$ cat src/rtl/gf2m_exp_sequencer.sv
// Left-to-right square-and-multiply exponentiation R = A^E in GF(2^N).
// Drives one shared external combinational field multiplier through mul_a/mul_b/mul_m.
module gf2m_exp_sequencer #(
  parameter int N   = 233,
  parameter int E_W = 233,
  parameter int IW  = $clog2(E_W)
) (
  input  logic           clk,
  input  logic           rst_n,
  input  logic           in_valid,
  output logic           in_ready,
  input  logic [N-1:0]   in_a,
  input  logic [E_W-1:0] in_e,
  output logic           out_valid,
  input  logic           out_ready,
  output logic [N-1:0]   out_r,
  output logic [N-1:0]   mul_a,
  output logic [N-1:0]   mul_b,
  input  logic [N-1:0]   mul_m
);

  typedef enum logic [1:0] {IDLE, SQR, MUL, DONE} state_t;

  state_t          state_reg, state_next;
  logic [N-1:0]    r_reg, r_next;
  logic [N-1:0]    a_reg, a_next;
  logic [E_W-1:0]  e_reg, e_next;
  logic [IW-1:0]   idx_reg, idx_next;

  always_ff @(posedge clk or negedge rst_n) begin
    if (!rst_n) begin
      state_reg <= IDLE;
      r_reg     <= '0;
      a_reg     <= '0;
      e_reg     <= '0;
      idx_reg   <= '0;
    end else begin
      state_reg <= state_next;
      r_reg     <= r_next;
      a_reg     <= a_next;
      e_reg     <= e_next;
      idx_reg   <= idx_next;
    end
  end

  always_comb begin
    state_next = state_reg;
    r_next     = r_reg;
    a_next     = a_reg;
    e_next     = e_reg;
    idx_next   = idx_reg;
    in_ready   = 1'b0;
    out_valid  = 1'b0;
    out_r      = '0;
    mul_a      = '0;
    mul_b      = '0;

    case (state_reg)
      IDLE: begin
        in_ready = 1'b1;
        if (in_valid) begin
          a_next     = in_a;
          e_next     = in_e;
          r_next     = {{(N-1){1'b0}}, 1'b1};
          idx_next   = IW'(E_W - 1);
          state_next = SQR;
        end
      end

      SQR: begin
        mul_a  = r_reg;
        mul_b  = r_reg;
        r_next = mul_m;
        // A set bit keeps idx for the following multiply step, which does the decrement.
        if (e_reg[idx_reg]) begin
          state_next = MUL;
        end else if (idx_reg == '0) begin
          state_next = DONE;
        end else begin
          idx_next = idx_reg - 1'b1;
        end
      end

      MUL: begin
        mul_a  = r_reg;
        mul_b  = a_reg;
        r_next = mul_m;
        if (idx_reg == '0) begin
          state_next = DONE;
        end else begin
          idx_next   = idx_reg - 1'b1;
          state_next = SQR;
        end
      end

      DONE: begin
        out_valid = 1'b1;
        out_r     = r_reg;
        if (out_ready) begin
          state_next = IDLE;
        end
      end

      default: begin
        state_next = IDLE;
      end
    endcase
  end

endmodule

$ cat config.mk
export PLATFORM = ihp-sg13g2
export DESIGN_NAME = gf2m_exp_sequencer
export DESIGN_NICKNAME = d
export VERILOG_FILES = /design/src/rtl/gf2m_exp_sequencer.sv
export SDC_FILE = /design/constraint.sdc
export NUM_CORES = 1
export LEC_CHECK = 0
export ABC_AREA = 1
export ABC_CLOCK_PERIOD_IN_PS = 2500
export BUFFER_PORTS_ARGS = -buffer_cell sg13g2_buf_2
export CELL_PAD_IN_SITES_DETAIL_PLACEMENT = 0
export CELL_PAD_IN_SITES_GLOBAL_PLACEMENT = 1
export CORE_AREA = 17 17 464 467
export DETAILED_ROUTE_END_ITERATION = 12
export DIE_AREA = 0 0 481 484
export PLACE_DENSITY = 0.67
export SETUP_SLACK_MARGIN = 0.3
export SKIP_LAST_GASP = 1
export SYNTH_ARGS = -nofsm -noshare
export SYNTH_HDL_FRONTEND = slang
export SYNTH_SLANG_ARGS = --single-unit
$ cat constraint.sdc
create_clock -name clk -period 2.5 [get_ports clk]
set_input_delay 0.125 -clock clk [delete_from_list [all_inputs] [get_ports clk]]
set_output_delay 0.125 -clock clk [all_outputs]
set_load 0.02 [all_outputs]
==> results of run 1 <==
## what timing repair did
action                                 CTS  global route
endpoints found under the hold margin  701             0
resized for setup                       13            45
setup buffers                            0             3
hold buffers                           700             0
setup endpoints to repair              135           300
pin swaps                                0             2
## tightest hold or removal path, stage by stage
cell and delay [ns]:
buf_2 0.12, inv_1 0.06, a22oi_1 0.10, nand3_1 0.06, nand2_1 0.04
## layer usage
layer / global-route usage, % / vias to the layer above / share of wire [%]
Metal3: 24.0 / 1157 / 49
Metal1: - / 17600 / -
Metal4: 0.406 / 12 / 3.5
Metal2: 30.6 / 18000 / 48
Metal5: 0 / - / 0.025
## Yosys cell counts (all sizes together)
cell type	count	area share, %
nand4	2	0.034
mux2	412	12
a21o	2	0.040
nor2b	6	0.086
nand3	96	1.4
nand2	659	7.7
a22oi	6	0.10
nand2b	59	0.84
nor2	569	6.6
dfrbpq	709	55
nor3	5	0.072
a21oi	116	1.7
o21ai	515	7.4
buf	271	4.8
inv	311	2.8
## logic make-up (layout without fill, tap and decap cells)
logic type / count (synthesis) / in the layout / share of synthesized area, %
and+or+nand+nor: 1396 / 1396 / 16.7
muxes: 412 / 412 / 11.8
other: 0 / 3 / 0
AOI/OAI and AO/OA: 639 / 639 / 9.18
DFF: 709 / 709 / 54.8
buffers and inverters: 582 / 3073 / 7.57
## power groups by stage
stage | Clock [uW] | Sequential [uW] | Combinational (uW)
floorplan | 0 | 24200 | 12400
global placement | 0 | 24900 | 20200
detailed placement | 0 | 25000 | 20200
CTS | 10100 | 24900 | 21100
global route | 10500 | 25200 | 23000
finish | 10100 | 24900 | 21400
## through the flow
step | std cells | power [uW] | instance area [um2] | setup WS (ns)
floorplan | 3738 | 36500 | 63400 | 0.986
global placement | 5411 | 45100 | 77400 | 0.290
detailed placement | 5411 | 45200 | 77400 | 0.262
CTS | 6226 | 56100 | 94000 | 0.164
global route | 6231 | 58800 | 94100 | 0.271
finish | 6232 | 56400 | 94100 | 0.453
## cell usage in the layout (no fill, tap or decap)
master,instances
o21ai_1,515
nor2b_1,6
inv_8,5
nor2_2,15
nand2_1,631
nand4_1,2
mux2_1,412
nand2b_1,59
dfrbpq_1,707
antennanp,3
inv_2,3
buf_16,114
nand2_2,28
nor3_1,5
buf_1,421
buf_8,10
inv_4,4
buf_4,12
dlygate4sd3_1,700
nor2_1,554
dfrbpq_2,2
nand3_1,96
a21oi_1,115
a22oi_1,6
buf_2,1503
inv_1,301
a21oi_2,1
a21o_1,2
## worst max-delay path by stage
stage / from / to / slack [ns] / cells past startpoint
final: idx_reg[2] / idx_reg[2] / 0.45 / 17
after global routing: state_reg[1] / mul_b[147] / 0.27 / 11
after CTS: state_reg[1] / mul_a[219] / 0.16 / 10
after detailed placement: idx_reg[2] / idx_reg[2] / 0.26 / 17
after global placement: idx_reg[0] / idx_reg[4] / 0.29 / 17
after floorplan: idx_reg[2] / idx_reg[6] / 0.99 / 20
## area by class of cell
| cell class | count | area, um2 |
|---|---|---|
| Antenna cell | 3 | 16.3 |
| Clock buffer | 113 | 5130 |
| Clock inverter | 2 | 12.7 |
| Fill cell | 11500 | 105000 |
| Inverter | 311 | 1780 |
| Multi-Input combinational cell | 2447 | 23900 |
| Sequential cell | 709 | 34700 |
| Timing Repair Buffer | 2647 | 28600 |
==> flow_summary_export.csv, run 1 <==
group,metric,value,unit
run_status,status,"finished with violations",
run_status,violations,"fanout limit",
floorplanning,die_area,0.233,mm2
global_routing,grt_max_degree,17,
global_routing,antenna_found_initial,6,
power,p_leak,7.37,uW
logic_synthesis,ys_seq_area_share,54.8,%
floorplanning,die_x,481,um
detailed_routing,route.detailed.drc,0,
timing,finalCritPeriodShare,81.9,%
timing,fin_setup_tns,0,ns
clock_tree,root_buffer,"buf_16",
placed_design,place_hpwl,213,mm
power,swShare,33.1,%
critical_path,r2r-start,"idx_reg[2]",
power,switchingPower,18700,uW
timing,drv_fanout,1,
detailed_routing,dr.pass1.iters,5,
detailed_routing,wl,257,mm
detailed_routing,metal4_length,9.07,mm
logic_synthesis,syn_area,0.0634,mm2
logic_synthesis,syn_inst,3738,
timing,slew_headroom,84.8,%
power,powerDensity,599,mW/mm2
critical_path,cp-end-kind,"flip-flop",
clock_tree,insertion_delay,0.37,ns
timing,rsz0062_at_grt,"yes",
critical_path,path_cells,"buf_1 > buf_2 > buf_2 > o21ai_1 > o21ai_1 > nand2_1 > nand2_1 > nand2_1 > nand3_1 > nand3_1 > nand2_2 > nand2_2 > nand3_1 > nand2_2 > buf_1 > nand3_1 > nand2_2",
floorplanning,die_h,484,um
detailed_routing,wl_metal2,123,mm
run,max-cap-violations,0,
critical_path,crit_family,"simple AND/OR/NAND/NOR gates",
floorplanning,coreArea,0.199,mm2
critical_path,slowest_stage,"dfrbpq_2",
detailed_routing,wire_per_inst,41.2,um
floorplanning,start_util,31.8,%
finish,fin_nets,6925,
floorplanning,nWellTaps,0,
power,power.internal,37700,uW
logic_synthesis,synth_cell_types,25,
global_routing,grt_pass1_wl,347,mm
critical_path,startpoint_type,"flip-flop",
placed_design,gp_congestion,0.678,
clock_tree,cts_tree,"built",
global_routing,grt_usage,13.6,%
detailed_routing,via_per_inst,5.91,
timing,hold_violations,0,
logic_synthesis,ys_ff_latch,709,
placed_design,io_buffers,1403,
critical_path,path_buf_inv,4,
floorplanning,io_pins,1404,
clock_tree,numClockSinks,709,
floorplanning,row_count,118,
clock_tree,clk_pin_slew,0.03,ns
timing,whs,0.192,ns
timing,clock.fmax,0.489,GHz
detailed_routing,wl_metal3,125,mm
critical_path,path_class,"flip-flop to flip-flop",
critical_path,path_max_fanout,8,
worst_hold_path,holdPathStages,5,
worst_hold_path,hold_path.startpoint,"in_valid",
critical_path,ff2ff_setup_slack,0.45,ns
power,irDropWorstVdd,21500,uV
global_routing,grt_pass1_vias,37800,
worst_hold_path,min_to,"state_reg[0]",
critical_path,r2r_end,"idx_reg[2]",
logic_synthesis,avgSynthCellArea,17.0,um2
critical_path,worstPathRequired,2.74,ns
power,power.share.sequential,44.1,%
timing,drv_slew,0,
timing,setup_violations,0,
global_routing,grt-ovfl-total,0,
detailed_routing,drt_iter0_drc,2586,
power,clkPwrFrac,18.0,%
critical_path,ff2ff_path_depth,17,
power,combPwrFrac,37.9,%
critical_path,cp.arrival,2.29,ns
critical_path,cpPeakStageDelay,0.27,ns
timing,period_needed,2.05,ns
finish,layout-drive-gt1-share,27.2,%
detailed_routing,num_vias,36800,
timing,worst_slew_pin_slew,0.381,ns
clock_tree,cts_buffers,106,
detailed_routing,drtAntennaViolNets,0,
finish,area_growth_syn_to_layout,48.5,%
finish,fin_util,47.3,%
logic_synthesis,syn_nets,4441,
timing,clock_skew,0.0122,ns
worst_hold_path,hold_class,"input pin to flip-flop",
clock_tree,clk_path_buf_depth,3,
clock_tree,htreeDepth,4,
logic_synthesis,yosysWarnings,1,
No activity file was read; power rests on OpenSTA's default activity.
==> inputs of run 2 (changes only) <==
--- a/config.mk
+++ b/config.mk
@@ -6,14 +6,14 @@
 export NUM_CORES = 1
 export LEC_CHECK = 0
 export ABC_AREA = 1
-export ABC_CLOCK_PERIOD_IN_PS = 2500
+export ABC_CLOCK_PERIOD_IN_PS = 1700
 export BUFFER_PORTS_ARGS = -buffer_cell sg13g2_buf_2
 export CELL_PAD_IN_SITES_DETAIL_PLACEMENT = 0
 export CELL_PAD_IN_SITES_GLOBAL_PLACEMENT = 1
 export CORE_AREA = 17 17 464 467
 export DETAILED_ROUTE_END_ITERATION = 12
 export DIE_AREA = 0 0 481 484
-export PLACE_DENSITY = 0.67
+export PLACE_DENSITY = 0.7
 export SETUP_SLACK_MARGIN = 0.3
 export SKIP_LAST_GASP = 1
 export SYNTH_ARGS = -nofsm -noshare
==> constraint.sdc (replaced) <==
create_clock -name clk -period 1.7 [get_ports clk]
set_input_delay 0.085 -clock clk [delete_from_list [all_inputs] [get_ports clk]]
set_output_delay 0.085 -clock clk [all_outputs]
set_load 0.02 [all_outputs]
==> run 2 against run 1 <==
  * Clock skew grew 0.013 ns
  * Wire length is 7.8% higher
  * Largest power group is now combinational logic
  * The flow finishes with violations (fanout limit, setup timing)
  * Register-to-register slack worse by 0.47 ns
==> flow_summary_export.csv, run 2 (same netlist as run 1, synthesis figures left out) <==
group,metric,value,unit
critical_path,crit_family,"simple AND/OR/NAND/NOR gates",
run,max-cap-violations,0,
clock_tree,cts_tree,"built",
run_status,violations,"fanout limit, setup timing",
finish,fillers,10000,
floorplanning,die_area,0.233,mm2
critical_path,path_cells,"buf_8 > buf_16 > buf_1 > buf_8 > a21oi_1 > o21ai_1 > nand2_1 > nand2_1 > nand3_1 > nand2_1 > nand2_1 > nand2_1 > nor2_2 > nand2_2 > nand2_2 > nand3_1 > nand2_2 > buf_8 > nand3_1 > nand2_2",
timing,slew_headroom,86.6,%
finish,fin_nets,7169,
global_routing,grt-ovfl-total,0,
power,irDropWorstVdd,25700,uV
detailed_routing,metal4_length,17.6,mm
timing,drv_fanout,1,
timing,clock_skew,0.0254,ns
timing,setup_violations,9,
critical_path,path_max_fanout,8,
finish,layout_commonest_cell,"buf_2",
global_routing,antenna_found_initial,11,
finish,multi_input_area,0.0253,mm2
finish,fin_util,54.5,%
critical_path,cp.arrival,1.96,ns
run_status,status,"finished with violations",
clock_tree,insertion_delay,0.38,ns
placed_design,gp_congestion,0.683,
clock_tree,root_buffer,"buf_16",
placed_design,io_buffers,1403,
detailed_routing,drtAntennaViolNets,0,
timing,finalCritPeriodShare,101,%
timing,whs,0.156,ns
detailed_routing,wl,277,mm
floorplanning,coreArea,0.199,mm2
detailed_routing,dr.pass1.iters,5,
finish,mostFrequentLayoutCells,"buf_2 (1295), dlygate4sd3_1 (715), dfrbpq_1 (705)",
floorplanning,start_util,31.8,%
timing,worst_slew_pin_slew,0.337,ns
clock_tree,htreeDepth,4,
placed_design,placed_cell_area,0.0789,mm2
critical_path,worstPathRequired,1.94,ns
critical_path,startpoint_type,"flip-flop",
worst_hold_path,hold_class,"input pin to flip-flop",
floorplanning,io_pins,1404,
detailed_routing,via_per_inst,6.08,
detailed_routing,wl_metal2,130,mm
clock_tree,clk_pin_slew,0.03,ns
timing,hold_violations,0,
detailed_routing,wl_metal3,129,mm
floorplanning,row_count,118,
timing,rsz0062_at_grt,"yes",
floorplanning,die_h,484,um
detailed_routing,wire_per_inst,42.8,um
finish,area_growth_syn_to_layout,71.3,%
timing,fin_ws,-0.0179,ns
placed_design,place_hpwl,214,mm
critical_path,slowest_stage,"dfrbpq_2",
critical_path,cpPeakStageDelay,0.24,ns
critical_path,path_buf_inv,5,
clock_tree,clk_path_buf_depth,3,
clock_tree,cts_buffers,106,
global_routing,grt_pass1_wl,353,mm
finish,regArea,0.0347,mm2
power,powerDensity,891,mW/mm2
timing,clock.fmax,0.582,GHz
global_routing,grt_pass1_vias,38400,
floorplanning,die_x,481,um
detailed_routing,num_vias,39400,
floorplanning,nWellTaps,0,
critical_path,cpMostUsedCell,"nand2_1",
critical_path,cp-end-kind,"flip-flop",
detailed_routing,route.detailed.drc,0,
global_routing,grt_usage,13.8,%
finish,stdcell_area,0.109,mm2
critical_path,path_class,"flip-flop to flip-flop",
clock_tree,numClockSinks,709,
global_routing,grt_max_degree,17,
timing,period_needed,1.72,ns
detailed_routing,drt_iter0_drc,3357,
power,p_leak,6.99,uW
timing,drv_slew,0,
finish,layout-drive-gt1-share,36.7,%
==> run 2: changes by cell type in the layout (fill, tap and decap cells not counted), sizes merged <==
cell         delta
buf           +229
dlygate4sd3    +15
antennanp       +2
inv             +1
==> run 2: routing by layer <==
layer	global-route usage (%)	share of wire, %	up-vias
Metal1	-	-	18200
Metal3	24.3	47	1868
Metal5	0	0.29	-
Metal2	30.6	47	19300
Metal4	0.912	6.3	63
==> run 2: final timing paths <==
path | startpoint | to | slack (ns) | cells past startpoint
setup / recovery | idx_reg[0] | idx_reg[3] | -0.02 | 20
hold / removal | in_valid | e_reg[152] | 0.16 | 4
setup reg to reg | idx_reg[0] | idx_reg[3] | -0.02 | 20
hold reg to reg | e_reg[58] | e_reg[58] | 0.30 | 2
max in group asynchronous | rst_n | e_reg[33] | 0.25 | 8
min in group asynchronous | rst_n | r_reg[33] | 0.43 | 2
==> run 2: where the power goes <==
group / internal (uW) / switching [uW]
clock network: 9650 / 5270
registers: 33900 / 2860
logic: 21900 / 23100
total: 65500 / 31200
==> run 2: timing repair <==
action / 4_1_cts / 5_1_grt
pin swaps: 20 / 29
hold buffers: 700 / 15
resized for setup: 402 / 931
setup endpoints to repair: 814 / 973
setup buffers: 49 / 80
endpoints found under the hold margin: 701 / 16
==> run 2: worst reg2reg max path, stage delays in order (launching register included) <==
cell and delay (ns):
dfrbpq_2 0.24, buf_8 0.11, buf_16 0.08, buf_1 0.08, buf_8 0.09, a21oi_1 0.07, o21ai_1 0.07, nand2_1 0.04
nand2_1 0.05, nand3_1 0.05, nand2_1 0.05, nand2_1 0.04, nand2_1 0.06, nor2_2 0.08, nand2_2 0.06, nand2_2 0.04
nand3_1 0.09, nand2_2 0.08, buf_8 0.09, nand3_1 0.09, nand2_2 0.05
==> run 2: layout make-up <==
cell class	count	share of cell area, %
clock buffer	113	4.72
inverter	311	1.65
timing repair buffer	2891	38.3
clock inverter	3	0.0150
antenna	5	0.0251
multi-input combinational	2447	23.3
sequential	709	32.0
==> run 2: per-stage QoR <==
stage	power (uW)	setup WS [ns]	std cells	TNS, ns
2_1_floorplan	53700	0.209	3738	0
3_3_place_gp	67600	-0.124	5506	-1.02
3_5_place_dp	67800	-0.223	5514	-1.87
4_1_cts	86800	-0.00886	6379	-0.103
5_1_grt	100000	-0.176	6478	-37.89
6_report	96700	-0.0179	6479	-0.0969
==> inputs of run 3 (changes only) <==
--- a/config.mk
+++ b/config.mk
@@ -13,7 +13,7 @@
 export CORE_AREA = 17 17 464 467
 export DETAILED_ROUTE_END_ITERATION = 12
 export DIE_AREA = 0 0 481 484
-export PLACE_DENSITY = 0.7
+export PLACE_DENSITY_LB_ADDON = 0.1
 export SETUP_SLACK_MARGIN = 0.3
 export SKIP_LAST_GASP = 1
 export SYNTH_ARGS = -nofsm -noshare
==> run 3 against run 2 <==
  * The flow still finishes with violations (fanout limit, setup timing)
  * Cell count is 1.3% lower
  * Global-route usage about the same
  * Hold slack lost 0.061 ns
  * Critical endpoint is now idx_reg[2]
  * Sequential share of layout area is 1.8 points higher
  * Register-to-register slack about the same
==> flow_summary_export.csv, run 3 (same netlist as run 1, synthesis figures left out) <==
group,metric,value,unit
timing,drv_slew,0,
global_routing,antenna_found_initial,3,
timing,clock_skew,0.0140,ns
clock_tree,htreeDepth,4,
critical_path,cp.arrival,1.96,ns
critical_path,crit_family,"simple AND/OR/NAND/NOR gates",
power,irDropWorstVdd,60900,uV
critical_path,path_buf_inv,6,
floorplanning,coreArea,0.199,mm2
clock_tree,insertion_delay,0.37,ns
detailed_routing,wl_metal3,126,mm
timing,worst_slew_pin_slew,0.373,ns
clock_tree,numClockSinks,709,
run_status,violations,"fanout limit, setup timing",
critical_path,path_class,"flip-flop to flip-flop",
global_routing,grt-ovfl-total,0,
placed_design,gp_congestion,0.627,
power,powerDensity,881,mW/mm2
global_routing,grt_pass1_vias,38400,
detailed_routing,via_per_inst,5.72,
clock_tree,root_buffer,"buf_16",
timing,slew_headroom,85.1,%
placed_design,dp.cells,5502,
detailed_routing,route.detailed.drc,0,
detailed_routing,wl,261,mm
critical_path,r2r-start,"idx_reg[2]",
critical_path,startpoint,"idx_reg[2]",
finish,mostFrequentLayoutCells,"buf_2 (1411), dfrbpq_1 (705), dlygate4sd3_1 (700)",
finish,layout-drive-gt1-share,32.8,%
detailed_routing,dr.pass1.iters,5,
clock_tree,cts_buffers,106,
timing,finalCritPeriodShare,101,%
placed_design,place_hpwl,215,mm
global_routing,grt_pass1_wl,350,mm
critical_path,path_cells,"buf_8 > buf_8 > buf_8 > buf_8 > buf_8 > nand2_1 > o21ai_1 > a22oi_1 > nand2_1 > nand2_1 > nand3_1 > nand3_1 > nand2_2 > nand2_2 > nand3_1 > nand2_2 > nand2_2 > buf_8 > nand2_2 > nand2_2",
detailed_routing,wl_metal2,128,mm
critical_path,worstPathRequired,1.94,ns
critical_path,startpoint_type,"flip-flop",
floorplanning,io_pins,1404,
critical_path,cp-end-kind,"flip-flop",
timing,period_needed,1.71,ns
placed_design,io_buffers,1403,
clock_tree,clk_path_buf_depth,3,
global_routing,grt_usage,13.8,%
detailed_routing,drt_iter0_drc,2306,
timing,clock.fmax,0.584,GHz
global_routing,grt_max_degree,17,
critical_path,slowest_stage,"dfrbpq_2",
detailed_routing,metal4_length,7.13,mm
floorplanning,die_h,484,um
floorplanning,start_util,31.8,%
clock_tree,clk_pin_slew,0.03,ns
finish,fin_cells,6395,
timing,hold_violations,0,
timing,drv_fanout,1,
finish,fillers,11200,
timing,whs,0.0952,ns
placed_design,place_worst_setup_slack,-0.145,ns
floorplanning,row_count,118,
finish,antennaDiodeCount,0,
clock_tree,cts_tree,"built",
floorplanning,nWellTaps,0,
finish,layout_commonest_cell,"buf_2",
worst_hold_path,hold_class,"input pin to flip-flop",
floorplanning,die_area,0.233,mm2
critical_path,path_max_fanout,8,
timing,setup_violations,4,
finish,fin_nets,7092,
detailed_routing,wire_per_inst,40.8,um
detailed_routing,drtAntennaViolNets,0,
timing,rsz0062_at_grt,"yes",
power,p_total,90700,uW
floorplanning,die_x,481,um
run,max-cap-violations,0,
timing,fin_ws,-0.0121,ns
critical_path,cpPeakStageDelay,0.24,ns
run_status,status,"finished with violations",
finish,area_growth_syn_to_layout,62.2,%
detailed_routing,num_vias,36600,
power,p_leak,7.04,uW
worst_hold_path,hold_path.startpoint,"in_valid",
[run 3: cell count changes in the layout (fill, tap and decap cells not counted), moves of 21 or more]
| cell | change |
|---|---|
| nand2_1 | +45 |
| nor2_2 | -152 |
| buf_1 | +21 |
| nor2_1 | +152 |
| buf_16 | -57 |
| nand2_2 | -45 |
| buf_2 | +116 |
| buf_8 | -143 |
[run 3: worst register-to-register path, stage by stage (launching register included)]
cell	delay (ns)
dfrbpq_2	0.24
buf_8	0.11
buf_8	0.07
buf_8	0.08
buf_8	0.08
buf_8	0.07
nand2_1	0.03
o21ai_1	0.06
a22oi_1	0.08
nand2_1	0.08
nand2_1	0.05
nand3_1	0.07
nand3_1	0.06
nand2_2	0.06
nand2_2	0.04
nand3_1	0.09
nand2_2	0.07
nand2_2	0.07
buf_8	0.10
nand2_2	0.04
nand2_2	0.04
[run 3: worst paths after layout]
check / to / slack, ns / cells after the start
max in group asynchronous: a_reg[5] / 0.89 / 4
setup / recovery: idx_reg[2] / -0.01 / 20
min in group asynchronous: a_reg[165] / 0.26 / 2
hold reg to reg: e_reg[185] / 0.29 / 2
setup reg to reg: idx_reg[2] / -0.01 / 20
hold / removal: state_reg[0] / 0.1 / 5
[run 3: layout make-up]
type | instances | area, um2 | area share [%]
Inverter | 311 | 1790 | 1.74
Multi-Input combinational cell | 2447 | 24600 | 23.9
Sequential cell | 709 | 34700 | 33.8
Timing Repair Buffer | 2814 | 36600 | 35.6
Clock buffer | 114 | 5150 | 5.01
[run 3: stage by stage]
step                util, %  setup TNS (ns)  area, um2
global route           51.7          -11.41     103000
finish                 51.7         -0.0268     103000
global placement       39.6           -1.38      78800
detailed placement     39.6           -1.27      78800
CTS                    49.4         -0.0134      98300
floorplan                 -               0      63400
[run 3: power by group]
part | switching (uW) | internal, uW | total [uW]
Clock | 5270 | 9690 | 15000
Combinational | 21000 | 18100 | 39100
Sequential | 2730 | 33900 | 36700
[run 3: routing by layer]
layer   share of wire (%)  global-route usage, %
Metal3                 48                   24.3
Metal5              0.037                      0
Metal2                 49                   31.1
Metal4                2.7                  0.207
[run 3: repair_timing]
action | CTS | global route
hold buffers | 700 | 0
setup buffers | 31 | 48
resized for setup | 364 | 451
setup endpoints to repair | 1097 | 1315
pin swaps | 16 | 30
endpoints found under the hold margin | 701 | 0
